`src/rtl/fp_pkg.sv`:
```
// Shared definitions for the floating-point datapath blocks.
// Contents:
//   WIDTH         - mantissa operand width used by the divider
//   CNT_W         - iteration counter width, clog2(WIDTH)
//   state_e       - divider FSM state encoding (idle, run, finish)
//   DBZ_QUOTIENT  - quotient reported when dividing by zero (all ones)
package fp_pkg;

  localparam int unsigned WIDTH = 18;
  localparam int unsigned CNT_W = $clog2(WIDTH);

  typedef enum logic [1:0] {
    StIdle = 2'd0,
    StRun  = 2'd1,
    StFin  = 2'd2
  } state_e;

  localparam logic [WIDTH-1:0] DBZ_QUOTIENT = '1;

endpackage

```
`src/rtl/subtractor19.sv`:
```
// (WIDTH+1)-bit unsigned subtractor with borrow-out, the subtracting
// counterpart of the datapath adder.
// Ports:
//   a      - minuend
//   b      - subtrahend
//   diff   - a - b, modulo 2^(WIDTH+1)
//   borrow - high when b > a
module subtractor19
  import fp_pkg::*;
(
  input  logic [WIDTH:0] a,
  input  logic [WIDTH:0] b,
  output logic [WIDTH:0] diff,
  output logic           borrow
);

  logic [WIDTH+1:0] full;

  // One extra bit captures the borrow out of the top position.
  always_comb begin
    full   = {1'b0, a} - {1'b0, b};
    diff   = full[WIDTH:0];
    borrow = full[WIDTH+1];
  end

endmodule

```
`src/rtl/div18_seq.sv`:
```
// Sequential unsigned restoring divider, one quotient bit per clock.
// A division by a non-zero divisor takes WIDTH run cycles followed by a
// one-cycle done pulse; a zero divisor finishes immediately with dbz set.
// Ports:
//   clk, rst - clock and asynchronous active-high reset
//   start    - request, sampled only while busy is low
//   a, b     - dividend and divisor, captured on the accepting edge
//   q, r     - registered quotient and remainder, held between results
//   busy     - high while the iteration is running
//   done     - one-cycle pulse, q/r/dbz valid in that cycle
//   dbz      - divide-by-zero flag, held with q and r
module div18_seq
  import fp_pkg::*;
(
  input  logic             clk,
  input  logic             rst,
  input  logic             start,
  input  logic [WIDTH-1:0] a,
  input  logic [WIDTH-1:0] b,
  output logic [WIDTH-1:0] q,
  output logic [WIDTH-1:0] r,
  output logic             busy,
  output logic             done,
  output logic             dbz
);

  state_e state_q, state_d;

  logic [WIDTH-1:0] dvd_q;   // dividend, shifted out MSB-first
  logic [WIDTH-1:0] dvs_q;   // divisor
  logic [WIDTH:0]   pr_q;    // partial remainder, one bit wider than operands
  logic [WIDTH-1:0] quo_q;   // quotient bits, shifted in at the LSB
  logic [CNT_W-1:0] cnt_q;
  logic [WIDTH-1:0] q_q, r_q;
  logic             dbz_q;

  logic [WIDTH:0]   pr_shift, trial, pr_next;
  logic [WIDTH-1:0] quo_next;
  logic             borrow, accept, last;

  always_comb begin
    pr_shift = {pr_q[WIDTH-1:0], dvd_q[WIDTH-1]};
  end

  subtractor19 u_sub (
    .a      (pr_shift),
    .b      ({1'b0, dvs_q}),
    .diff   (trial),
    .borrow (borrow)
  );

  // Restore on borrow: keep the shifted remainder and record a zero bit.
  always_comb begin
    pr_next  = borrow ? pr_shift : trial;
    quo_next = {quo_q[WIDTH-2:0], ~borrow};
    last     = (cnt_q == CNT_W'(WIDTH - 1));
    accept   = start && (state_q != StRun);
  end

  always_comb begin
    state_d = state_q;
    unique case (state_q)
      StIdle, StFin: begin
        if (start) begin
          state_d = (b == '0) ? StFin : StRun;
        end else begin
          state_d = StIdle;
        end
      end
      StRun: begin
        if (last) state_d = StFin;
      end
      default: state_d = StIdle;
    endcase
  end

  always_ff @(posedge clk or posedge rst) begin
    if (rst) begin
      state_q <= StIdle;
    end else begin
      state_q <= state_d;
    end
  end

  always_ff @(posedge clk or posedge rst) begin
    if (rst) begin
      dvd_q <= '0;
      dvs_q <= '0;
      pr_q  <= '0;
      quo_q <= '0;
      cnt_q <= '0;
      q_q   <= '0;
      r_q   <= '0;
      dbz_q <= 1'b0;
    end else if (accept) begin
      dvd_q <= a;
      dvs_q <= b;
      pr_q  <= '0;
      quo_q <= '0;
      cnt_q <= '0;
      if (b == '0) begin
        q_q   <= DBZ_QUOTIENT;
        r_q   <= a;
        dbz_q <= 1'b1;
      end
    end else if (state_q == StRun) begin
      dvd_q <= {dvd_q[WIDTH-2:0], 1'b0};
      pr_q  <= pr_next;
      quo_q <= quo_next;
      cnt_q <= cnt_q + CNT_W'(1);
      if (last) begin
        q_q   <= quo_next;
        r_q   <= pr_next[WIDTH-1:0];
        dbz_q <= 1'b0;
      end
    end
  end

  always_comb begin
    q    = q_q;
    r    = r_q;
    dbz  = dbz_q;
    busy = (state_q == StRun);
    done = (state_q == StFin);
  end

endmodule

```
`config.mk`:
```
export PLATFORM = asap7
export DESIGN_NAME = div18_seq
export DESIGN_NICKNAME = d
export VERILOG_FILES = /design/src/rtl/fp_pkg.sv /design/src/rtl/subtractor19.sv /design/src/rtl/div18_seq.sv
export SDC_FILE = /design/constraint.sdc
export NUM_CORES = 1
export LEC_CHECK = 0
export CORE_UTILIZATION = 45
export CORNER = TC
export CTS_CLUSTER_SIZE = 8
export DETAILED_ROUTE_END_ITERATION = 10
export DONT_BUFFER_PORTS = 1
export SLEW_MARGIN = 30
export SYNTH_ARGS = -nofsm -noshare
export SYNTH_HDL_FRONTEND = slang
export SYNTH_HIERARCHICAL = 1
export SYNTH_MINIMUM_KEEP_SIZE = 0
export SYNTH_SLANG_ARGS = --single-unit
```
`constraint.sdc`:
```
# times in ps, capacitances in fF
create_clock -name clk -period 1363 [get_ports clk]
set_clock_uncertainty 15 [all_clocks]
set_input_delay 68.15 -clock clk [delete_from_list [all_inputs] [get_ports clk]]
set_output_delay 68.15 -clock clk [all_outputs]
set_load 0.5 [all_outputs]
```
# Word level (Yosys, flattened, before mapping)
# Cells that the tools add are included.
word_totals:
  ff_bits: 115
  inputBits: 39
  output_inout_bits: 39
  elab_cells: 50
op_classes:
  n_eq_ne: 6
  n_addsub: 2
  n_bitwise: 1
  mux: 25
  reduce_logical: 7
op_table:
  columns: ["op", "count"]
  rows:
  - ["$mux 18", 13]
  - ["$mux 17", 2]
  - ["$sub 19x18->20", 1]
  - ["$logic_not 18->1", 1]
  - ["$mux 5", 2]
  - ["$mux 2", 3]
  - ["$ne 2x1->1 const B", 3]
  - ["$add 5x1->5 const B", 1]
  - ["$eq 5x5->1 const B", 1]
  - ["$mux 1", 4]
  - ["$pmux 2 s2", 1]
  - ["$reduce_bool 2->1", 2]
  - ["$reduce_and 3->1", 1]
  - ["$eq 2x1->1 const B", 1]
  - ["$eq 2x2->1 const B", 1]
  - ["$logic_not 2->1", 1]
  - ["$reduce_or 2->1", 1]
  - ["$logic_and 1x1->1", 1]
  - ["$not 1->1", 1]

# Longest topological paths before layout
# Gate-level depths: netlist of the first run.
depth:
  word_depth: 5
  mapped_depth: 13

# Cells and area by module
# Netlist of the first run, hierarchy kept.
modules_own_cells:
  columns: ["module", "seq_area_each_um2", "cells_per_inst", "area_per_inst_um2", "n_inst"]
  rows:
  - ["div18_seq", 43.594, 539, 80.438, 1]
  - ["subtractor19", 0.000, 177, 19.902, 1]

# Least setup slack after synthesis of the first run
# Ideal clock, no wire load.
synth_timing:
  kind: "register to register"
  startpoint: "register pr_q[1]"
  endpoint: "register r_q[8], in the netlist r[8]"
  synth_period_minus_slack_ps: 449.4
  path_stages_with_launch: 14
  t_arrival_ps: 413.1
  required_time_ps: 1326.6
  slack_ps: 913.6
  setup_time_ps: 21.4
  path_cell_list: "DFFASRHQNx1 > INVx1 > INVx1 > OA211x2 > AO211x2 > OA211x2 > AO21x2 > AND2x2 > OA211x2 > INVx1 > BUFx2 > AO21x1 > AND2x2 > AO221x1"
synth_via:
  elab_chain_len: 5
synth_lines:
  columns: ["item", "line_no", "text"]
  rows:
  - ["start, declared", "div18_seq.sv:31", "logic [WIDTH:0] pr_q;"]
  - ["start signal, assigned", "div18_seq.sv:108", "pr_q <= pr_next;"]
  - ["$sub 19x18->20", "subtractor19.sv:21", "full = {1'b0, a} - {1'b0, b};"]
  - ["net borrow", "div18_seq.sv:39", "logic borrow, accept, last;"]
  - ["$mux 18", "div18_seq.sv:54", "pr_next = borrow ? pr_shift : trial;"]
  - ["$mux 18", "div18_seq.sv:111", "if (last) begin"]
  - ["$mux 18", "div18_seq.sv:106", "end else if (state_q == StRun) begin"]
  - ["$mux 18", "div18_seq.sv:95", "end else if (accept) begin"]
  - ["end signal, assigned", "div18_seq.sv:113", "r_q <= pr_next[WIDTH-1:0];"]
  - ["end, declared", "div18_seq.sv:34", "logic [WIDTH-1:0] q_q, r_q;"]
# The timed path passes the listed nets, and every way through them passes these cells. The select of a mux whose other input is x is not followed.
# A chain may end at the register's enable or synchronous reset.

# Worst setup path in the final report of the first run
layout_timing:
  startpoint: "register dvs_q[4]"
  endpoint: "register r_q[13], in the netlist r[13]"
layout_via:
  elab_chain_len: 5
layout_lines:
  columns: ["item", "line_no", "text"]
  rows:
  - ["start, declared", "div18_seq.sv:30", "logic [WIDTH-1:0] dvs_q;"]
  - ["start signal, assigned", "div18_seq.sv:88", "dvs_q <= '0;"]
  - ["start signal, assigned", "div18_seq.sv:97", "dvs_q <= b;"]
  - ["$sub 19x18->20", "subtractor19.sv:21", null]
  - ["net borrow", "div18_seq.sv:39", null]
  - ["$mux 18", "div18_seq.sv:54", null]
  - ["$mux 18", "div18_seq.sv:111", null]
  - ["$mux 18", "div18_seq.sv:106", null]
  - ["$mux 18", "div18_seq.sv:95", null]
# The timed path passes the listed nets, and every way through them passes these cells. The select of a mux whose other input is x is not followed.

==> results of run 1 <==
repair_timing:
| action | 4_1_cts | 5_1_grt |
|---|---|---|
| hold buffers | 76 | 4 |
| hold endpoints to repair | 110 | 14 |
| resized for setup | 0 | 0 |
worst min path at each step:
stage / slack, ps / endpoint / from / cells past startpoint
global route: 4 / dvs_q[17] / b[17] / 3
global placement: 41 / dvd_q[4] / dvd_q[3] / 1
finish: 6 / dvd_q[16] / start / 3
CTS: 0.6 / dvd_q[1] / start / 3
detailed placement: 42 / dvd_q[4] / dvd_q[3] / 1
floorplan: 40 / dvd_q[10] / dvd_q[9] / 1
layer usage:
| metal | GRT usage | vias to the layer above | wire length, um |
|---|---|---|---|
| M1 | - | 2582 | - |
| M2 | 0.2038 | 4012 | 772 |
| M3 | 0.2078 | 399 | 1147 |
| M4 | 0.02350 | 70 | 167 |
| M5 | 0.02463 | 0 | 75 |
| M6 | 0 | 0 | 0 |
| M7 | 0 | - | 0 |
cell type report:
class / instances / area (um2) / share of cell area
multi-input combinational: 437 / 47.37 / 0.4046
sequential: 115 / 43.59 / 0.3724
clock buffer: 20 / 3.951 / 0.03375
clock inverter: 12 / 1.560 / 0.01333
inverter: 112 / 4.986 / 0.04259
tap: 108 / 3.149 / 0.02690
timing repair buffer: 88 / 7.348 / 0.06276
tie: 117 / 5.118 / 0.04371
power breakdown:
| part | internal (mW) | switching, mW |
|---|---|---|
| registers | 0.163 | 0.0295 |
| clock network | 0.0646 | 0.0482 |
| logic | 0.197 | 0.186 |
stage by stage:
| step | std cells | utilization |
|---|---|---|
| 2_1_floorplan | 817 | - |
| 4_1_cts | 1005 | 0.5433 |
| 3_3_place_gp | 893 | 0.4865 |
| 3_5_place_dp | 897 | 0.4919 |
| 5_1_grt | 1009 | 0.5447 |
| 6_report | 1009 | 0.5447 |
critical path, cell delays in order, from the launching register on:
cell,delay [ps]
DFFASRHQNx1,66
INVx1,33
XNOR2x2,38
AND4x1,31
INVx1,8
OA211x2,34
AO21x2,33
AND2x2,27
OA211x2,59
INVx1,80
AO21x1,35
AND2x2,22
AO221x1,19
BUFx2,18
flip-flops by register name, indices dropped and copies added, names as in the netlist:
register / cells
dvd_q: 18
dvs_q: 18
pr_q: 18
q: 18
r: 18
quo_q: 17
cnt_q: 5
state_q: 2
dbz: 1
placed cells by master, fill, tap and decap left out, types with 23 or more instances in the layout:
master / instances
OA21x2: 43
NAND2x1: 62
AO21x1: 47
INVx1: 107
OA211x2: 28
AND3x1: 24
OR3x1: 23
TIEHIx1: 115
AOI21x1: 37
DFFASRHQNx1: 115
AND2x2: 51
BUFx2: 80
==> impl_metrics.csv, run 1 <==
group,metric,value,unit
final_layout,area_growth,18.54,%
critical_path,r2r_cells,13,
timing,relSlewSlack,0.4470,
yosys,yosys_warnings,33,
power_and_ir_drop,irDropWorstVdd,1.707,mV
clock_tree,postCtsSetupBuffers,0,
clock_tree,clockBufferDepth,2,
critical_path,startpoint,"dvs_q[4]",
final_layout,fin_area,117.1,um2
timing,hold_violations,0,
yosys,synthCells,702,
placed_design,placed_cell_area,105.7,um2
final_layout,fillers,1116,
clock_tree,clk_latency,88,ps
drt,dr_total_vias,7063,
timing,worst_pin_slew,177.0,ps
final_layout,diodes,0,
timing,slew_violations,0,
die,die_area,282.7,um2
critical_path,start_kind,"flop",
power_and_ir_drop,p_per_area,5881,nW/um2
global_route,grt_pass1_vias,6594,
die,row_count,54,
clock_tree,clk_pin_slew_worst_paths,15,ps
critical_path,ff2ff_setup_slack,810,ps
critical_path,worstSetupEndpoint,"r[13]",
placed_design,pre_cts_slack,837.5,ps
critical_path,worst-path-max-fanout,21,
drt,wl_per_cell,2.144,um
placed_design,place_congestion,0.5685,
timing,fmax,1.808,GHz
run,max-cap-violations,0,
timing,timing.hold.ws,5.725,ps
yosys,syn_area_per_cell,0.1407,um2
timing,rsz0062_at_grt,"no",
min_path,worstHoldPathType,"input pin to flop",
die,pin_count,78,
drt,drtIter0Drc,199,
global_route,grt_pass1_wl,3.425,mm
clock_tree,cts_num_sinks,115,
run_status,status,"completed",
die,die_width,16.81,um
clock_tree,htree_levels,4,
global_route,gr-total-overflow,0,
yosys,syn_area,98.77,um2
critical_path,rr_startpoint,"dvs_q[4]",
critical_path,required,1410,ps
timing,tns,0,ps
global_route,grt_use_total,0.09476,
clock_tree,cts-root-buf,"BUFx4",
critical_path,timing.rr.end,"r[13]",
placed_design,portBuffers,0,
drt,ant_nets,0,
drt,totalWireLength,2.163,mm
timing,period_minus_slack,553.0,ps
timing,setup_viol,0,
clock_tree,cts_buffers,17,
die,start_util,0.4595,
drt,vias_per_cell,7.000,
die,core_region_area,214.9,um2
critical_path,critPathKind,"flop to flop",
power_and_ir_drop,power.leakage,80.57,nW
final_layout,fin_nets,928,
final_layout,drive_above_1_share,0.3296,
clock_tree,cts_tree,"built",
global_route,grt_max_degree,60,
timing,min_period_over_period,0.4057,
die,die_h,16.81,um
power_and_ir_drop,p_total,688.6,uW
timing,layout_setup_ws,810.0,ps
drt,dr.pass1.iters,4,
critical_path,crit_path_end_kind,"flop",
drt,drc,0,
critical_path,cp.arrival,600,ps
placed_design,dp_hpwl,1.501,mm
Note: power is estimated with default switching activity, not from simulation.
==> run 2, diff against run 1 <==
==> constraint.sdc (replaced) <==
# times in ps, capacitances in fF
create_clock -name clk -period 570 [get_ports clk]
set_clock_uncertainty 15 [all_clocks]
set_input_delay 28.5 -clock clk [delete_from_list [all_inputs] [get_ports clk]]
set_output_delay 28.5 -clock clk [all_outputs]
set_load 0.5 [all_outputs]
==> impl_metrics.csv, run 2 (same netlist as run 1, synthesis figures left out) <==
group,metric,value,unit
run_status,status,"completed",
placed_design,place_congestion,0.5490,
global_route,grt_use_m4,0.02086,
die,core_region_area,214.9,um2
placed_design,portBuffers,0,
power_and_ir_drop,pwr-share-clk,0.163,
timing,fmax,1.997,GHz
final_layout,drive_above_1_share,0.3830,
timing,hold_violations,0,
clock_tree,cts_num_sinks,115,
global_route,gr-total-overflow,0,
global_route,grt_pass1_wl,3.437,mm
global_route,grt_max_degree,72,
min_path,worstHoldPathType,"input pin to flop",
clock_tree,cts-root-buf,"BUFx4",
die,row_count,54,
global_route,grt_pass1_vias,6881,
timing,setup_viol,0,
final_layout,diodes,0,
timing,relSlewSlack,0.4231,
power_and_ir_drop,p_total,1.647,mW
timing,rsz0062_at_grt,"no",
critical_path,required,619,ps
clock_tree,htree_levels,4,
run,max-cap-violations,0,
timing,worst_pin_slew,184.6,ps
global_route,grt_use_total,0.09476,
timing,min_period_over_period,0.8786,
drt,totalWireLength,2.176,mm
final_layout,area_growth,24.17,%
critical_path,start_kind,"flop",
drt,ant_nets,0,
final_layout,fin_nets,1006,
die,start_util,0.4595,
final_layout,fillers,1102,
drt,wl_per_cell,2.002,um
power_and_ir_drop,cellInternalPower,1.008,mW
drt,drtIter0Drc,208,
global_route,use_m2,0.1971,
critical_path,cp.arrival,550,ps
critical_path,worst-path-max-fanout,18,
die,die_area,282.7,um2
critical_path,critPathKind,"flop to flop",
clock_tree,clk_latency,84,ps
clock_tree,clk_pin_slew_worst_paths,16,ps
power_and_ir_drop,switching_power,639.3,uW
drt,dr_total_vias,7301,
placed_design,dp_hpwl,1.461,mm
power_and_ir_drop,irDropWorstVdd,3.602,mV
final_layout,final_cell_mix,"BUFx2, DFFASRHQNx1, TIEHIx1",
timing,period_minus_slack,500.8,ps
die,pin_count,78,
power_and_ir_drop,p_per_area,13430,nW/um2
clock_tree,cts_buffers,17,
global_route,busiest_layer,"M3",
power_and_ir_drop,switching_share,0.3880,
drt,drc,0,
power_and_ir_drop,pwr-share-seq,0.279,
clock_tree,clockBufferDepth,2,
timing,slew_violations,0,
global_route,use_m3,0.2136,
power_and_ir_drop,p_comb_frac,0.559,
die,die_h,16.81,um
final_layout,mostFrequentLayoutCell,"BUFx2",
drt,dr.pass1.iters,4,
drt,vias_per_cell,6.717,
clock_tree,cts_tree,"built",
critical_path,crit_path_end_kind,"flop",
die,die_width,16.81,um
power_and_ir_drop,power.leakage,85.30,nW
timing,tns,0,ps
## run 2: cell count changes in the layout (fill, tap and decap cells not counted), sizes merged
cell	before	now
INV	122	123
CKINVDC	2	3
BUF	108	184
## run 2: worst max-delay path: stages (launching register included)
cell         delay, ps
DFFASRHQNx1         64
INVx1               29
XNOR2x1             34
NAND2x1             13
OR3x1               27
OA211x2             41
AO21x2              33
AND2x2              26
OA211x2             33
INVx1               62
AO21x1              38
AND2x2              24
AO221x1             19
BUFx2               18
## run 2: worst paths after layout
| kind | startpoint | end | slack (ps) | cells after the start |
|---|---|---|---|---|
| worst max-delay path | dvs_q[6] | r[7] | 69 | 13 |
| worst min-delay path | b[17] | dvs_q[17] | 5 | 5 |
| worst max register to register | dvs_q[6] | r[7] | 69 | 13 |
| worst min register to register | quo_q[16] | q[17] | 37 | 1 |
| max in group asynchronous | rst | dvd_q[16] | 465 | 6 |
| min in group asynchronous | rst | quo_q[6] | 12 | 6 |
## run 2: power groups by stage
stage / combinational, mW / clock, mW / sequential (mW)
global placement: 0.857 / 0 / 0.463
detailed placement: 0.863 / 0 / 0.464
finish: 0.921 / 0.268 / 0.459
global route: 0.964 / 0.278 / 0.465
floorplan: 0.786 / 0 / 0.454
CTS: 0.921 / 0.270 / 0.459
## run 2: area by class of cell
| cell class | count | area [um2] | area share |
|---|---|---|---|
| inverters | 112 | 4.986 | 0.04066 |
| repair buffers | 166 | 12.74 | 0.1039 |
| clock buffers | 18 | 3.543 | 0.02889 |
| multi-input cells | 437 | 47.37 | 0.3863 |
| clock inverters | 14 | 2.129 | 0.01736 |
| well taps | 108 | 3.149 | 0.02568 |
| tie cells | 117 | 5.118 | 0.04173 |
| flip-flops and latches | 115 | 43.59 | 0.3555 |
## run 2: routing by layer
layer | vias to the layer above | routed length [um]
M1 | 2740 | -
M2 | 4090 | 750
M3 | 400 | 1180
M4 | 71 | 179
M5 | 0 | 66
M6 | 0 | 0
M7 | - | 0
## run 2: repair_timing
item	CTS	global route
hold endpoints to repair	147	17
hold buffers	152	5
setup buffers	0	0
## run 2: metrics by stage
step / worst slack, ps / hold slack, ps / std cells / utilization / instance area (um2)
finish: 69.19 / 4.990 / 1087 / 0.5705 / 122.6
global route: 52.54 / 0.9426 / 1087 / 0.5705 / 122.6
CTS: 70.06 / 0.4550 / 1080 / 0.5664 / 121.7
detailed placement: 89.98 / 24.42 / 896 / 0.4880 / 104.9
global placement: 94.01 / 24.34 / 896 / 0.4880 / 104.9
floorplan: 120.6 / 24.17 / 817 / - / 103.8
==> run 3, diff against run 2 <==
--- a/config.mk
+++ b/config.mk
@@ -5,11 +5,14 @@
 export SDC_FILE = /design/constraint.sdc
 export NUM_CORES = 1
 export LEC_CHECK = 0
-export CORE_UTILIZATION = 45
+export CELL_PAD_IN_SITES_DETAIL_PLACEMENT = 1
+export CELL_PAD_IN_SITES_GLOBAL_PLACEMENT = 2
+export CORE_UTILIZATION = 43
 export CORNER = TC
 export CTS_CLUSTER_SIZE = 8
 export DETAILED_ROUTE_END_ITERATION = 10
 export DONT_BUFFER_PORTS = 1
+export PLACE_DENSITY_LB_ADDON = 0.1
 export SLEW_MARGIN = 30
 export SYNTH_ARGS = -nofsm -noshare
 export SYNTH_HDL_FRONTEND = slang
==> impl_metrics.csv, run 3 (same netlist as run 1, synthesis figures left out) <==
group,metric,value,unit
die,die_h,17.16,um
drt,totalWireLength,2.335,mm
global_route,use_m2,0.2108,
critical_path,cp.arrival,552,ps
drt,ant_nets,0,
die,row_count,55,
power_and_ir_drop,irDropWorstVdd,4.341,mV
final_layout,final_cell_mix,"BUFx2, DFFASRHQNx1, TIEHIx1",
die,pin_count,78,
drt,dr_total_vias,7378,
placed_design,place_congestion,0.5482,
placed_design,dp_hpwl,1.507,mm
clock_tree,cts-root-buf,"BUFx4",
power_and_ir_drop,pwr-share-seq,0.279,
global_route,grt_use_total,0.09667,
final_layout,fin_nets,1003,
power_and_ir_drop,switching_share,0.3847,
clock_tree,clockBufferDepth,2,
critical_path,critPathBufInv,4,
power_and_ir_drop,p_comb_frac,0.559,
critical_path,start_kind,"flop",
global_route,use_m3,0.2075,
drt,drtIter0Drc,199,
die,start_util,0.4399,
die,die_area,294.3,um2
run_status,status,"completed",
final_layout,postLayoutCoreUtil,0.5437,
drt,vias_per_cell,6.800,
final_layout,mostFrequentLayoutCell,"BUFx2",
global_route,gr-total-overflow,0,
timing,rsz0062_at_grt,"no",
critical_path,max_stage_delay,60,ps
critical_path,critPathKind,"flop to flop",
placed_design,pre_cts_slack,90.92,ps
critical_path,required,620,ps
drt,drc,0,
timing,fmax,1.991,GHz
timing,worst_pin_slew,198.2,ps
timing,layout_setup_ws,67.64,ps
timing,min_period_over_period,0.8813,
run,max-cap-violations,0,
critical_path,r2r_cells,13,
global_route,grt_pass1_vias,7176,
global_route,grt_pass1_wl,3.703,mm
power_and_ir_drop,power.leakage,84.74,nW
clock_tree,clk_pin_slew_worst_paths,16,ps
clock_tree,clk_latency,84,ps
final_layout,area_growth,23.60,%
clock_tree,htree_levels,4,
critical_path,cp_top_family,"compound AO/OA/AOI/OAI gates",
final_layout,fillers,1603,
timing,setup_viol,0,
critical_path,ff2ff_setup_slack,68,ps
timing,slew_violations,0,
clock_tree,cts_buffers,17,
drt,dr.pass1.iters,5,
critical_path,crit_path_end_kind,"flop",
critical_path,worst-path-max-fanout,18,
die,die_width,17.16,um
min_path,worstHoldPathCells,5,
power_and_ir_drop,cellInternalPower,1.013,mW
timing,period_minus_slack,502.4,ps
die,core_region_area,224.5,um2
min_path,worstHoldPathType,"input pin to flop",
critical_path,crit_chain,"INVx1 > INVx1 > OA211x2 > AO211x2 > OA211x2 > AO21x2 > AND2x2 > OA211x2 > INVx1 > AO21x1 > AND2x2 > AO221x1 > BUFx2",
power_and_ir_drop,pwr-share-clk,0.162,
power_and_ir_drop,p_total,1.646,mW
placed_design,portBuffers,0,
critical_path,timing.rr.end,"r[4]",
timing,relSlewSlack,0.3807,
final_layout,drive_above_1_share,0.3805,
timing,tns,0,ps
final_layout,fin_area,122.1,um2
final_layout,diodes,0,
global_route,grt_use_m4,0.02689,
clock_tree,cts_num_sinks,115,
clock_tree,postCtsSetupBuffers,0,
power_and_ir_drop,p_per_area,13490,nW/um2
min_path,worst_hold_startpoint,"b[15]",
global_route,grt_max_degree,64,
placed_design,placed_cell_area,104.9,um2
drt,wl_per_cell,2.152,um
min_path,whs_endpoint,"dvs_q[15]",
timing,hold_violations,0,
power_and_ir_drop,switching_power,633.4,uW
global_route,busiest_layer,"M2",
clock_tree,cts_tree,"built",
critical_path,rr_startpoint,"pr_q[1]",
critical_path,crit_slowest_cell,"INVx1",
[run 3: cell types whose count changed in the layout (fill, tap and decap cells not counted), sizes merged]
cell     change
INV          -1
CKINVDC      -1
BUF          -2
[run 3: worst min-delay path, cell delays in order]
cell    delay [ps]
BUFx2           15
BUFx2           17
BUFx2           17
OA21x2          22
BUFx2           17
[run 3: power by group through the flow]
stage	Sequential (mW)	Combinational [mW]	Clock (mW)
floorplan	0.454	0.786	0
global placement	0.462	0.855	0
detailed placement	0.464	0.863	0
CTS	0.459	0.921	0.270
global route	0.466	0.968	0.278
finish	0.459	0.921	0.266
[run 3: how the worst max path moves through the flow]
stage                  from    end  slack (ps)  cells after the start
global placement    pr_q[2]  r[12]          96                     12
CTS                 pr_q[2]   r[4]          70                     13
finish              pr_q[1]   r[4]          68                     13
global route        pr_q[1]   r[0]          51                     13
floorplan           pr_q[1]   r[8]         121                     13
detailed placement  pr_q[2]   r[4]          91                     12
[run 3: cell type report]
| class | count | area, um2 | share of cell area |
|---|---|---|---|
| sequential | 115 | 43.59 | 0.3571 |
| multi-input combinational | 437 | 47.37 | 0.3880 |
| clock buffer | 19 | 3.776 | 0.03093 |
| inverter | 112 | 5.001 | 0.04097 |
| tap | 110 | 3.208 | 0.02628 |
| timing repair buffer | 163 | 12.42 | 0.1018 |
| tie | 117 | 5.118 | 0.04192 |
| clock inverter | 12 | 1.589 | 0.01302 |
[run 3: metal layers]
| layer | vias to the layer above | wire, um | share of wire |
|---|---|---|---|
| M7 | - | 0 | 0 |
| M6 | 0 | 0 | 0 |
| M5 | 2 | 59 | 0.025 |
| M4 | 65 | 165 | 0.071 |
| M3 | 326 | 1234 | 0.53 |
| M2 | 4253 | 875 | 0.37 |
| M1 | 2732 | - | - |
[run 3: metrics by stage]
stage	hold WS [ps]	instances
after global placement	24.33	897
final	4.256	1085
after detailed placement	24.42	897
after floorplan	24.17	817
after global routing	0.9034	1085
after CTS	0.1116	1079
[run 3: timing repair]
| action | in CTS | in global routing |
|---|---|---|
| hold buffers | 151 | 4 |
| resized for setup | 0 | 0 |
| hold endpoints to repair | 128 | 19 |
